### src/rtl/frogger_pkg.sv
// Shared Frogger game types and default constants.
// Latency: n/a (types and constants only).
// Backpressure: n/a.
package frogger_pkg;

    // Life-tracking states shared by life_counter and the game-control FSM
    typedef enum logic [1:0] {
        ALIVE     = 2'd0,
        COOLDOWN  = 2'd1,
        GAME_OVER = 2'd2
    } life_state_t;

    // Default lives, bonus ceiling and invulnerability window length
    localparam int LIVES_START  = 3;
    localparam int LIVES_MAX    = 7;
    localparam int HIT_COOLDOWN = 4;

endpackage

### src/rtl/rise_detect.sv
// Rising-edge detector: one-cycle pulse on each 0->1 transition of a level.
// Latency: combinational pulse, valid in the cycle the level first reads high.
// Backpressure: none; a level held high yields exactly one pulse.
module rise_detect (
    input  logic clk,
    input  logic reset,
    input  logic in,
    output logic pulse
);

    logic r_in_d;

    // History flop; clears to 0 so a level already high after reset counts
    always_ff @(posedge clk or posedge reset) begin
        if (reset) begin
            r_in_d <= 1'b0;
        end else begin
            r_in_d <= in;
        end
    end

    assign pulse = in & ~r_in_d;

endmodule

### src/rtl/life_counter.sv
// Saturating lives down-counter with post-hit invulnerability and game-over latch.
// Latency: one cycle from sampled hit/bonus edge to lives/invuln/game_over.
// Backpressure: none; events arriving during cooldown (hit) or game-over are dropped.
// Optional macro LIFE_BONUS_EN adds the bonus port (rising edge awards a life, capped at MAX).
module life_counter
    import frogger_pkg::*;
#(
    parameter int WIDTH    = 3,
    parameter int START    = LIVES_START,
    parameter int MAX      = LIVES_MAX,
    parameter int COOLDOWN = HIT_COOLDOWN
) (
    input  logic             clk,
    input  logic             reset,
    input  logic             hit,
`ifdef LIFE_BONUS_EN
    input  logic             bonus,
`endif
    output logic [WIDTH-1:0] lives,
    output logic             invuln,
    output logic             game_over
);

    // The COOLDOWN parameter shadows the enum literal of the same name,
    // so the state literal is always referenced through the package scope.
    localparam int                CW         = (COOLDOWN > 1) ? $clog2(COOLDOWN) : 1;
    localparam logic [WIDTH-1:0]  L_START    = WIDTH'(START);
    localparam logic [WIDTH-1:0]  L_MAX      = WIDTH'(MAX);
    localparam logic [CW-1:0]     L_CNT_LOAD = CW'(COOLDOWN - 1);

    life_state_t       r_state;
    logic [WIDTH-1:0]  r_lives;
    logic [CW-1:0]     r_cnt;

    life_state_t       w_state_nxt;
    logic [WIDTH-1:0]  w_lives_nxt;
    logic [CW-1:0]     w_cnt_nxt;
    logic [WIDTH-1:0]  w_lives_inc;
    logic              w_hit_e;
    logic              w_bonus_e;

    rise_detect u_hit_edge (
        .clk   (clk),
        .reset (reset),
        .in    (hit),
        .pulse (w_hit_e)
    );

`ifdef LIFE_BONUS_EN
    rise_detect u_bonus_edge (
        .clk   (clk),
        .reset (reset),
        .in    (bonus),
        .pulse (w_bonus_e)
    );
`else
    // Without bonus support the event never fires, so lives only ever decrement
    assign w_bonus_e = 1'b0;
`endif

    // Bonus increment that saturates at the ceiling instead of wrapping
    assign w_lives_inc = (r_lives >= L_MAX) ? L_MAX : r_lives + 1'b1;

    // State, lives and cooldown registers
    always_ff @(posedge clk or posedge reset) begin
        if (reset) begin
            r_state <= ALIVE;
            r_lives <= L_START;
            r_cnt   <= '0;
        end else begin
            r_state <= w_state_nxt;
            r_lives <= w_lives_nxt;
            r_cnt   <= w_cnt_nxt;
        end
    end

    // Next-state: hit handling in ALIVE, cooldown countdown, absorbing game-over
    always_comb begin
        w_state_nxt = r_state;
        w_lives_nxt = r_lives;
        w_cnt_nxt   = r_cnt;
        case (r_state)
            ALIVE: begin
                if (w_hit_e) begin
                    if (w_bonus_e) begin
                        // Hit and bonus cancel out but still trigger invulnerability
                        w_cnt_nxt   = L_CNT_LOAD;
                        w_state_nxt = frogger_pkg::COOLDOWN;
                    end else if (r_lives == WIDTH'(1)) begin
                        w_lives_nxt = '0;
                        w_state_nxt = GAME_OVER;
                    end else begin
                        w_lives_nxt = r_lives - 1'b1;
                        w_cnt_nxt   = L_CNT_LOAD;
                        w_state_nxt = frogger_pkg::COOLDOWN;
                    end
                end else if (w_bonus_e) begin
                    w_lives_nxt = w_lives_inc;
                end
            end
            frogger_pkg::COOLDOWN: begin
                if (r_cnt == '0) begin
                    w_state_nxt = ALIVE;
                end else begin
                    w_cnt_nxt = r_cnt - 1'b1;
                end
                if (w_bonus_e) begin
                    w_lives_nxt = w_lives_inc;
                end
            end
            GAME_OVER: begin
                w_lives_nxt = '0;
            end
            default: begin
                w_state_nxt = ALIVE;
            end
        endcase
    end

    assign lives     = r_lives;
    assign invuln    = (r_state == frogger_pkg::COOLDOWN);
    assign game_over = (r_state == GAME_OVER);

endmodule

### config.mk
export PLATFORM = asap7
export DESIGN_NAME = life_counter
export DESIGN_NICKNAME = d
export VERILOG_FILES = /design/src/rtl/frogger_pkg.sv /design/src/rtl/rise_detect.sv /design/src/rtl/life_counter.sv
export SDC_FILE = /design/constraint.sdc
export NUM_CORES = 1
export LEC_CHECK = 0
export ABC_AREA = 1
export BUFFER_PORTS_ARGS = -buffer_cell BUFx4_ASAP7_75t_R
export CAP_MARGIN = 20
export CORE_AREA = 1.2 1.2 5.3 5.5
export CORNER = BC
export CTS_CLUSTER_DIAMETER = 8
export DETAILED_ROUTE_END_ITERATION = 8
export DIE_AREA = 0 0 6.5 6.7
export GPL_ROUTABILITY_DRIVEN = 0
export GPL_TIMING_DRIVEN = 0
export REMOVE_ABC_BUFFERS = 1
export SLEW_MARGIN = 10
export SYNTH_ARGS = -nofsm -noshare
export SYNTH_HDL_FRONTEND = slang
export SYNTH_SLANG_ARGS = --single-unit
### constraint.sdc
# times in ps, capacitances in fF
create_clock -name clk -period 263 [get_ports clk]
set_clock_uncertainty 20 [all_clocks]
set_input_delay 39.45 -clock clk [delete_from_list [all_inputs] [get_ports clk]]
set_output_delay 39.45 -clock clk [all_outputs]
set_load 1 [all_outputs]
======== Yosys cells after proc, flatten, opt, wreduce, memory -nomap -nowiden ========
Index checks and enable logic that the tools add are counted.
word-level totals
  flip-flop bits (word level) ............. 8
  logic and storage cells ................. 34
  bits of input ports ..................... 3
operators by class
  bitwise logic cells ..................... 3
  reductions and logical operators ........ 7
  mux-type cells .......................... 11
  eq/ne operators ......................... 7
  $add $sub $neg .......................... 2
operator list
  cell                                                                number
  2-bit 2-to-1 mux                                                    6
  3-bit 2-to-1 mux                                                    2
  2-bit case mux with 3 select lines                                  1
  3-bit case mux with 2 select lines                                  1
  2-bit logical NOT                                                   2
  2-bit by 1-bit != test with 1-bit output, second input constant     2
  2-bit != test, second input constant                                2
  2-bit case mux with 2 select lines                                  1
  4-bit AND reduction                                                 1
  2-bit nonzero test                                                  2
  3-bit by 1-bit == test with 1-bit output, second input constant     1
  3-bit AND reduction                                                 1
  3-bit by 1-bit subtractor with 3-bit output, second input constant  1
  2-bit by 1-bit == test with 1-bit output, second input constant     1
  2-bit == test, second input constant                                1
  1-bit inverter                                                      2
  2-bit AND reduction                                                 1
  2-bit by 1-bit subtractor with 2-bit output, second input constant  1
  1-bit bitwise AND                                                   1

======== Longest topological paths before layout ========
Gate-level depths: netlist of the first run.
  depth after elaboration ................. 4
  gate-level depth with buffers ........... 6

======== Hierarchy ========
Synthesis of the first run repeated with hierarchy kept, for this count alone.
unflattened totals
  cell total of the unflattened synthesis .. 46
  area total of the unflattened synthesis .. 6.546 µm²
by module, submodules not included
  module        instances  area an instance (µm²)  cells an instance
  life_counter  1          5.934                   42
  rise_detect   1          0.612                   4

======== Worst setup path before layout of the first run ========
No wires, ideal clock.
  path kind ............................... register to register
  start ................................... register r_state[0]
  end ..................................... register r_cnt[1]
  arrival ................................. 116.6 ps
  library setup time ...................... 15.1 ps
  buffers on the path ..................... 0
  stages on the path, launching flop included .. 6
  period minus slack after synthesis ...... 151.7 ps
  setup slack ............................. 111.3 ps
  data required time ...................... 227.9 ps
  cells stage by stage .................... DFFASRHQNx1 > AND2x2 > NAND2x2 > NAND2x2 > NAND2x1 > AOI21x1
on the way
  longest elaborated chain between the ends .. 3
  elaborated cells between the ends (all ways) .. 8
  those cells by class .................... eq/ne (4); mux (1); reduce/logical (3)
ends and longest elaborated chain
  item                                                                                  line                RTL
  start, declared                                                                       life_counter.sv:31  life_state_t r_state;
  start signal, assigned                                                                life_counter.sv:71  r_state <= w_state_nxt;
  2-bit by 1-bit == test with 1-bit output / 2-bit logical NOT (equally long branches)  life_counter.sv:82  case (r_state)
  2-bit != test (no line), or another cell as far along                                 n/a
  4-bit AND reduction (no line)                                                         n/a
  end signal, assigned                                                                  life_counter.sv:73  r_cnt <= w_cnt_nxt;
  end, declared                                                                         life_counter.sv:33  logic [CW-1:0] r_cnt;
Parallel ways exist; a longest one is shown, timed or not.
A chain may end at the register's enable or synchronous reset.

======== Worst setup path after layout of the first run ========
  start ................................... register r_state[0]
  end ..................................... output game_over
on the way
  longest elaborated chain between the ends .. 1
ends and longest elaborated chain
  item           line                 RTL
  2-bit == test  life_counter.sv:122  assign game_over = (r_state == GAME_OVER);
  end, declared  life_counter.sv:21   output logic game_over
Every way passes these cells.

==> results.md, run 1 <==
* Diode count at 0
* Commonest non-fill, non-tap cell in the layout: INVx1
* Seq. cell area at 3.033 µm²
* Layout net count at between 70 and 80
* PD cells at approximately 31000 nW/µm²
* Placeable Area at 16.40 µm²
* Setup TNS at 0 ps
* Ports at 8
* Fillers at 95
* First-pass GRT wire length at 176 µm
* Status: completed
* Max Slew Vio Count at 0
* # port buffers at 7
* Total clock sinks at 8
* Die Area at 43.55 µm²
* Mapped cell area at 6.663 µm²
* DRC viols at 0
* Cell taking the most area after synthesis: DFFASRHQNx1
* Share of cells above drive strength 1 at 29.85%
* HP Class: in -> async
* Detailed Place HPWL at 80.40 µm
* Grt total ovfl at 0
* Post-Syn Instances at 49
* Synth Area per Inst at 0.1360 µm²
* Routed WL per cell at ~0.96 µm
* Die W at 6.500 µm
* CTS root buf: BUFx2
* Slew of the pin with the lowest slew margin at 54.05 ps
* Reg-to-reg slack, setup at 104 ps
* Final WL at between 90 and 100 µm
* # setup viols final at 0
* Placed insts at just over 90
* Synth Register Bits at 8
* Final ANT Viol Nets at 0
* Row cnt at 15
* Fmax at 5189 MHz
* Layout area overhead at 32.82%
* Max Fanout on Critical Path at 4
* Worst hold slack at 7.322 ps
* Place WS at 100.3 ps
* Vias in the first global route at 433
* Routed vias at 419
* Finished Layout Cells at 97
* Final hold violation count at 0
* Tmin final at 192.7 ps
* H-tree levels at 1
* Synth unique cells at 15
* Num CTS Buffers at 3
* Top area cells in the synthesized netlist: DFFASRHQNx1 46%, NAND2x1 7.9%, INVx1 6.6%
* Slowest stage delay, CP at roughly 55 ps
* CTS tree: built
* CTS clock-pin slew for the worst setup and hold paths at 11 ps
* Post-synth top area share at a little under half
* Most frequent cells in the layout: 10 x INVx1, 8 x DFFASRHQNx1, 8 x TIEHIx1, 7 x BUFx4, 6 x NAND2x1
* Worst EP required at 204 ps
* Worst-Skew Late Latency at 27 ps
* Avg Vias per Cell at 4.320
* Detailed Routing Iterations Pass 1 at 2
* Maxcap violations at 0
* Slew headroom at between 80% and 90%
* LEAKAGE at about 4.1 nW
* Slowest cell on crit path: DFFASRHQNx1
* RSZ-0062 raised after global routing: false
* Initial DRC count at 1
* Initial core utilization at 40.62%
* GRT Total Usage at under 10%
* Area of the multi-input gates at 3.062 µm²
* CTS max path bufs at 2
* Final setup margin at 70.28 ps
* Critical path type: reg -> out
* Die Height at roughly 6.7 µm
* Post-CTS Setup Repair Bufs at 0
* VDD IR max at 6348 µV
* Critical path capture point type: output pin
* Worst EP arrival at about 130 ps
* Final period util at roughly 73%
* Syn. warnings at 1
* Startpoint types: register
* Largest net degree at the start of global routing at 9
* Seq/Total Area, Yosys at 45.51%
* Critical-path cell list: INVx1, NOR2x1, BUFx4
-- logic make-up after synthesis --
group,synth area share [%]
XOR/XNOR,2.407
buffers and inverters,7.877
AO/OA/AOI/OAI,15.10
AND/OR/NAND/NOR,28.45
flip-flops,45.51
other,0.6565
-- state kept, by name, summed over array words and instances, names as in the netlist --
| signal | cells |
|---|---|
| lives | 3 |
| r_cnt | 2 |
| r_state | 2 |
| u_hit_edge.r_in_d | 1 |
-- Yosys cell counts (all sizes together) --
cell type / count
XOR2: 1
DFFASRHQN: 8
AO21: 2
AO22: 1
OAI21: 3
NAND2: 9
INV: 11
AOI21: 3
AND3: 1
AND2: 3
NOR2: 6
TIEHI: 1
-- final timing paths --
path,from,end,depth (start not counted)
setup reg to reg,r_state[1],r_cnt[1],4
min in group clk,hit,u_hit_edge.r_in_d,2
max in group asynchronous,reset,lives[1],2
hold / removal,reset,u_hit_edge.r_in_d,2
hold reg to reg,r_cnt[1],r_cnt[1],1
setup / recovery,r_state[0],game_over,3
-- metal layers --
layer / GRT usage (%) / wire, µm
M2: 6.580 / 36
M3: 6.174 / 45
M4: 1.843 / 5
M5: 2.160 / 5
M6: 0 / 0
M7: 0 / 0
-- metrics by stage --
stage	utilization, %	power, W	instance area (µm²)
2_1_floorplan	-	0.0002171	6.969
3_3_place_gp	52.18	0.0002490	8.558
3_5_place_dp	52.18	0.0002497	8.558
4_1_cts	53.96	0.0002809	8.850
5_1_grt	53.96	0.0002930	8.850
6_report	53.96	0.0002777	8.850
-- what timing repair did --
action                                 in CTS  in global routing
hold buffers                                1                  0
endpoints found under the hold margin       1                  0
resized for setup                           0                  0
setup endpoints to repair                   0                  0
-- cell type report --
cell class | instances | area share, %
inverter | 11 | 5.931
tie | 8 | 3.954
sequential | 8 | 34.27
multi-input combinational | 29 | 34.60
timing repair buffer | 8 | 8.896
tap | 30 | 9.885
clock buffer | 3 | 2.471
-- where the power goes --
group	switching, W	total, W	internal (W)
sequential	0.0000256	0.0000963	0.0000707
combinational	0.0000793	0.000151	0.0000713
clock	0.0000155	0.0000308	0.0000153
-- worst max-delay path: cells and delay by family, from the launching register on --
kind                   cells  cell delay, ps
flip-flops                 1              55
buffers and inverters      2              39
AND/OR/NAND/NOR            1              11
Power figures use the tool's default switching activity.
==> inputs of run 2 (changes only) <==
==> constraint.sdc (replaced) <==
# times in ps, capacitances in fF
create_clock -name clk -period 180 [get_ports clk]
set_clock_uncertainty 20 [all_clocks]
set_input_delay 27 -clock clk [delete_from_list [all_inputs] [get_ports clk]]
set_output_delay 27 -clock clk [all_outputs]
set_load 1 [all_outputs]
==> run 2 against run 1 <==
Compared with the run above: global-route usage is 0.069 points higher; first-iteration DRC count did not move; critical endpoint is now invuln; via count is 6.2% higher.
==> results.md, run 2 (same netlist as run 1, synthesis figures left out) <==
* Critical Path Source: r_state[1]
* Placed insts at 93 (unchanged)
* Maxcap violations at 0 (unchanged)
* Final hold violation count at 0 (unchanged)
* Slew of the pin with the lowest slew margin at 53.81 ps (-0.2356 ps)
* Final WL at 98 µm (+5.4%)
* H-tree levels at 1 (unchanged)
* Slowest stage delay, CP at 55 ps (about the same)
* Reg2reg start: r_state[1]
* Share of cells above drive strength 1 at 34.72% (+4.9 points)
* Critical Path Stages at 3 (unchanged)
* First-pass GRT wire length at 181 µm (+2.8%)
* Vias in the first global route at 450 (+3.9%)
* Final ANT Viol Nets at 0 (unchanged)
* Tmin final at around 170 ps
* Detailed Place HPWL at 80.40 µm (unchanged)
* CTS max path bufs at 2 (unchanged)
* DRC viols at 0 (unchanged)
* Slew headroom at 83.18% (about the same)
* Final period util at 95.94%
* VDD IR max at 9234 µV (+45%)
* Sw frac at 42.54% (-0.83 points)
* Setup TNS at 0 ps (unchanged)
* Ports at 8 (unchanged)
* Layout area overhead at 38.95%
* CTS clock-pin slew for the worst setup and hold paths at 12 ps (about the same)
* Placeable Area at 16.40 µm² (unchanged)
* Die W at 6.500 µm (unchanged)
* Worst-Skew Late Latency at 28 ps (about the same)
* Critical path type: reg -> out
* Fmax at 5791 MHz
* Row cnt at 15 (unchanged)
* Worst EP arrival at 126 ps (-8 ps)
* Clk pwr share at 10.7% (-0.4 points)
* Most frequent cells in the layout: 10 x INVx1, 8 x DFFASRHQNx1, 8 x TIEHIx1, 7 x BUFx4
* Initial core utilization at 40.62% (unchanged)
* Max Fanout on Critical Path at 3 (-1)
* Critical path capture point type: output pin
* Post-route cell area at 9.258 µm² (+4.6%)
* Layout net count at 77 (+6.9%)
* WL M4 at 6 µm (+20%)
* Critical-path cell list: INVx4, NOR2x2, BUFx4
* Worst EP required at 133 ps (-71 ps)
* Routed vias at 445 (+6.2%)
* # port buffers at 7 (unchanged)
* Routed WL per cell at 0.9608 µm (+0.21%)
* Startpoint types: register
* HP Class: in -> async
* Psw at 0.0001804 W (+50%)
* Share of power burned in registers at 32.1% (-2.6 points)
* Wire length on M3 at 48 µm (+6.7%)
* PD cells at 45810 nW/µm² (+46%)
* Avg Vias per Cell at 4.363 (+1.0%)
* LEAKAGE at 4.452 nW (+9.4%)
* Grt total ovfl at 0 (unchanged)
* Status: completed
* Worst R2R Path Depth at 6 (+2)
* Detailed Routing Iterations Pass 1 at 2 (unchanged)
* Cts repair resizes at 0 (unchanged)
* Initial DRC count at 1 (unchanged)
* Comb pwr share at 57.2% (+3.0 points)
* Die Height at 6.700 µm (unchanged)
* Placed cell area at 8.558 µm² (unchanged)
* Largest net degree at the start of global routing at 9 (unchanged)
* # setup viols final at 0 (unchanged)
* Slowest cell on crit path: DFFASRHQNx1
* Die Area at 43.55 µm² (unchanged)
* CTS root buf: BUFx2
* Finished Layout Cells at 102 (+5.2%)
* Reg-to-reg slack, setup at 9 ps (-95 ps)
* Total clock sinks at 8 (unchanged)
* RSZ-0062 raised after global routing: false
* Int Power at 0.0002437 W (+55%)
* Crit path max-delay family: flip-flops
* Reg-to-reg endpoint: r_cnt[1]
* Buffers and inverters on the worst path at 2 (unchanged)
* GRT Total Usage at 3.443% (+0.069 points)
* Diode count at 0 (unchanged)
* Max Slew Vio Count at 0 (unchanged)
* Commonest non-fill, non-tap cell in the layout: INVx1
* M2 wire length at 36 µm (unchanged)
* Largest register FFs at 3 (unchanged)
* Num CTS Buffers at 3 (unchanged)
* Post-layout utilization of the core at 56.44% (+2.5 points)
* CTS tree: built
* CP endpoint: invuln
## run 2: cell types whose count changed in the layout (fill, tap and decap cells not counted), sizes merged
cell / previous run / this run
BUF: 11 / 16
## run 2: layout make-up
type / count / area (µm²)
Fill cell: 93 / 7.144
Timing Repair Buffer: 13 / 1.196
Tie cell: 8 / 0.3499
Tap cell: 30 / 0.8748
Sequential cell: 8 / 3.033
Clock buffer: 3 / 0.2187
Multi-Input combinational cell: 29 / 3.062
Inverter: 11 / 0.5249
## run 2: how the worst min path moves through the flow
stage / from / to / slack (ps) / depth (start not counted)
6_report: reset / u_hit_edge.r_in_d / 6 / 3
5_1_grt: hit / u_hit_edge.r_in_d / 7 / 3
4_1_cts: reset / u_hit_edge.r_in_d / 7 / 3
3_5_place_dp: hit / u_hit_edge.r_in_d / 14 / 1
3_3_place_gp: hit / u_hit_edge.r_in_d / 14 / 1
2_1_floorplan: hit / u_hit_edge.r_in_d / -3 / 0
## run 2: metal layers
layer / vias up / GRT usage [%] / share of wire, %
M1: 184 / - / -
M7: - / 0 / 0
M3: 15 / 6.479 / 49
M4: 6 / 1.843 / 6.1
M5: 0 / 1.955 / 6.1
M6: 0 / 0 / 0
M2: 240 / 6.753 / 37
## run 2: what timing repair did
action                                 CTS  global route
endpoints found under the hold margin    7             0
hold buffers                             3             0
pin swaps                                0             0
setup buffers                            1             2
setup endpoints to repair                1             2
## run 2: through the flow
stage               total power [W]  hold WS (ps)  worst slack (ps)
finish                    0.0004241         6.417             7.309
global route              0.0004467         7.015             1.521
CTS                       0.0004175         7.132             2.481
detailed placement        0.0003648         13.74             22.39
global placement          0.0003639         13.68             22.44
floorplan                 0.0003173        -2.972             28.32
## run 2: tightest hold or removal path, cell delays in order
cell and delay, ps:
BUFx2 10, BUFx4 17, INVx1 23
## run 2: power by group through the flow
stage,logic [W],registers (W),clock network (W)
finish,0.000243,0.000136,0.0000453
global route,0.000259,0.000139,0.0000488
CTS,0.000232,0.000140,0.0000460
detailed placement,0.000222,0.000143,0
global placement,0.000221,0.000143,0
floorplan,0.000178,0.000139,0
==> inputs of run 3 (changes only) <==
--- a/config.mk
+++ b/config.mk
@@ -16,6 +16,7 @@
 export GPL_ROUTABILITY_DRIVEN = 0
 export GPL_TIMING_DRIVEN = 0
 export REMOVE_ABC_BUFFERS = 1
+export SETUP_SLACK_MARGIN = 10.0
 export SLEW_MARGIN = 10
 export SYNTH_ARGS = -nofsm -noshare
 export SYNTH_HDL_FRONTEND = slang
==> run 3 against run 2 <==
Compared with the run above: via count is 0.22% higher; total power rose by 3.0%; maximum frequency up 3.5%; worst hold slack improved by 0.26 ps; combinational power increased by 6%; critical endpoint is now game_over.
==> results.md, run 3 (same netlist as run 1, synthesis figures left out) <==
* Detailed Place HPWL at 80.40 µm (unchanged)
* Diode count at 0 (unchanged)
* CTS max path bufs at 2 (unchanged)
* Final ANT Viol Nets at 0 (unchanged)
* Fmax at 5994 MHz (+3.5%)
* Post-layout utilization of the core at 57.69% (+1.2 points)
* Ports at 8 (unchanged)
* Critical path type: reg -> out
* CTS tree: built
* H-tree levels at 1 (unchanged)
* Slew of the pin with the lowest slew margin at 54.10 ps (+0.2817 ps)
* CTS root buf: BUFx2
* Maxcap violations at 0 (unchanged)
* Initial DRC count at 1 (unchanged)
* Largest net degree at the start of global routing at 9 (unchanged)
* Final period util at 92.69% (-3.3 points)
* # setup viols final at 0 (unchanged)
* Max Fanout on Critical Path at 4 (+1)
* # port buffers at 7 (unchanged)
* Post-route cell area at 9.462 µm² (+2.2%)
* RSZ-0062 raised after global routing: true
* Status: completed
* Placed cell area at 8.558 µm² (unchanged)
* Die Height at 6.700 µm (unchanged)
* Worst hold slack at 6.677 ps (+0.2606 ps)
* Final hold violation count at 0 (unchanged)
* Critical path capture point type: output pin
* Reg-to-reg slack, setup at 15 ps (+7 ps)
* Buffers and inverters on the worst path at 1 (-1)
* Num CTS Buffers at 3 (unchanged)
* Worst EP required at 133 ps (about the same)
* Final WL at 97 µm (-1.0%)
* Routed WL per cell at 0.9327 µm (-2.9%)
* DRC viols at 0 (unchanged)
* Startpoint types: register
* Critical-path cell list: NOR2x1, BUFx4f
* Worst EP arrival at 120 ps (-6 ps)
* Initial core utilization at 40.62% (unchanged)
* Crit path max-delay family: flip-flops
* Die W at 6.500 µm (unchanged)
* Largest register FFs at 3 (unchanged)
* HP Class: in -> async
* Placed insts at 93 (unchanged)
* Detailed Routing Iterations Pass 1 at 2 (unchanged)
* Worst-Skew Late Latency at 27 ps (about the same)
* Share of cells above drive strength 1 at 36.49% (+1.8 points)
* VDD IR max at 9236 µV (about the same)
* Slowest cell on crit path: DFFASRHQNx1
* Grt total ovfl at 0 (unchanged)
* First-pass GRT wire length at 184 µm (+1.7%)
* GRT Total Usage at 3.477% (+0.034 points)
* Layout net count at 79 (+2.6%)
* LEAKAGE at 4.592 nW (+3.1%)
* Commonest non-fill, non-tap cell in the layout: INVx1
* Most frequent cells in the layout: 10 x INVx1, 8 x DFFASRHQNx1, 8 x TIEHIx1, 6 x NAND2x1, 6 x BUFx2
* Row cnt at 15 (unchanged)
* PD cells at 46180 nW/µm² (+0.82%)
* Max Slew Vio Count at 0 (unchanged)
* Setup TNS at 0 ps (unchanged)
* Routed vias at 446 (+0.22%)
* Placeable Area at 16.40 µm² (unchanged)
* Tmin final at 166.8 ps (-5.851 ps)
* Die Area at 43.55 µm² (unchanged)
* Slowest stage delay, CP at 56 ps (about the same)
* Layout area overhead at 42.01%
* CTS clock-pin slew for the worst setup and hold paths at 11 ps (about the same)
* Total clock sinks at 8 (unchanged)
* Slew headroom at 83.10% (-0.088 points)
* Avg Vias per Cell at 4.288 (-1.7%)
* Vias in the first global route at 453 (+0.67%)
* Finished Layout Cells at 104 (+2.0%)
[run 3: changes by cell type in the layout (fill, tap and decap cells not counted), sizes merged]
cell | before | now
BUF | 16 | 18
[run 3: per-stage QoR]
step | power (W) | worst slack (ps)
after global routing | 0.0004607 | 7.724
final | 0.0004370 | 13.16
after global placement | 0.0003639 | 22.44
after detailed placement | 0.0003648 | 22.39
after CTS | 0.0004299 | 8.470
after floorplan | 0.0003173 | 28.32
[run 3: final cells by class]
class                   instances  area [µm²]
tie cells                       8      0.3499
inverters                      11      0.5249
multi-input cells              29       3.062
repair buffers                 15       1.400
clock buffers                   3      0.2187
well taps                      30      0.8748
fillers                        92       6.940
flip-flops and latches          8       3.033
[run 3: final timing paths]
kind                                 start                 to  cells past startpoint
min in group clk                       hit  u_hit_edge.r_in_d                      3
worst max register to register  r_state[1]         r_state[1]                      6
worst min register to register    r_cnt[1]           r_cnt[1]                      1
worst max-delay path            r_state[1]          game_over                      2
max in group asynchronous            reset           lives[1]                      3
worst min-delay path                 reset  u_hit_edge.r_in_d                      3
[run 3: report_power, final]
group | leakage, nW | switching [W] | internal, W
registers | 0.917 | 0.0000309 | 0.000103
clock network | 0.130 | 0.0000228 | 0.0000223
logic | 3.54 | 0.000130 | 0.000128
[run 3: timing repair]
item,4_1_cts,5_1_grt
pin swaps,0,1
resized for setup,2,0
setup buffers,3,2
hold buffers,3,0
endpoints found under the hold margin,7,0
endpoints found under the setup margin,2,6
[run 3: worst register-to-register path, stage delays in order (launching register included)]
cell and delay (ps):
DFFASRHQNx1 57, INVx4 13, NOR2x2 9, BUFx3 14, NAND2x2 11, AND2x2 16
AO21x1 12
[run 3: per-layer routing]
metal / wire (µm) / GRT usage, %
M7: 0 / 0
M6: 0 / 0
M2: 35 / 6.840
M3: 46 / 6.555
M5: 8 / 1.852
M4: 6 / 1.940
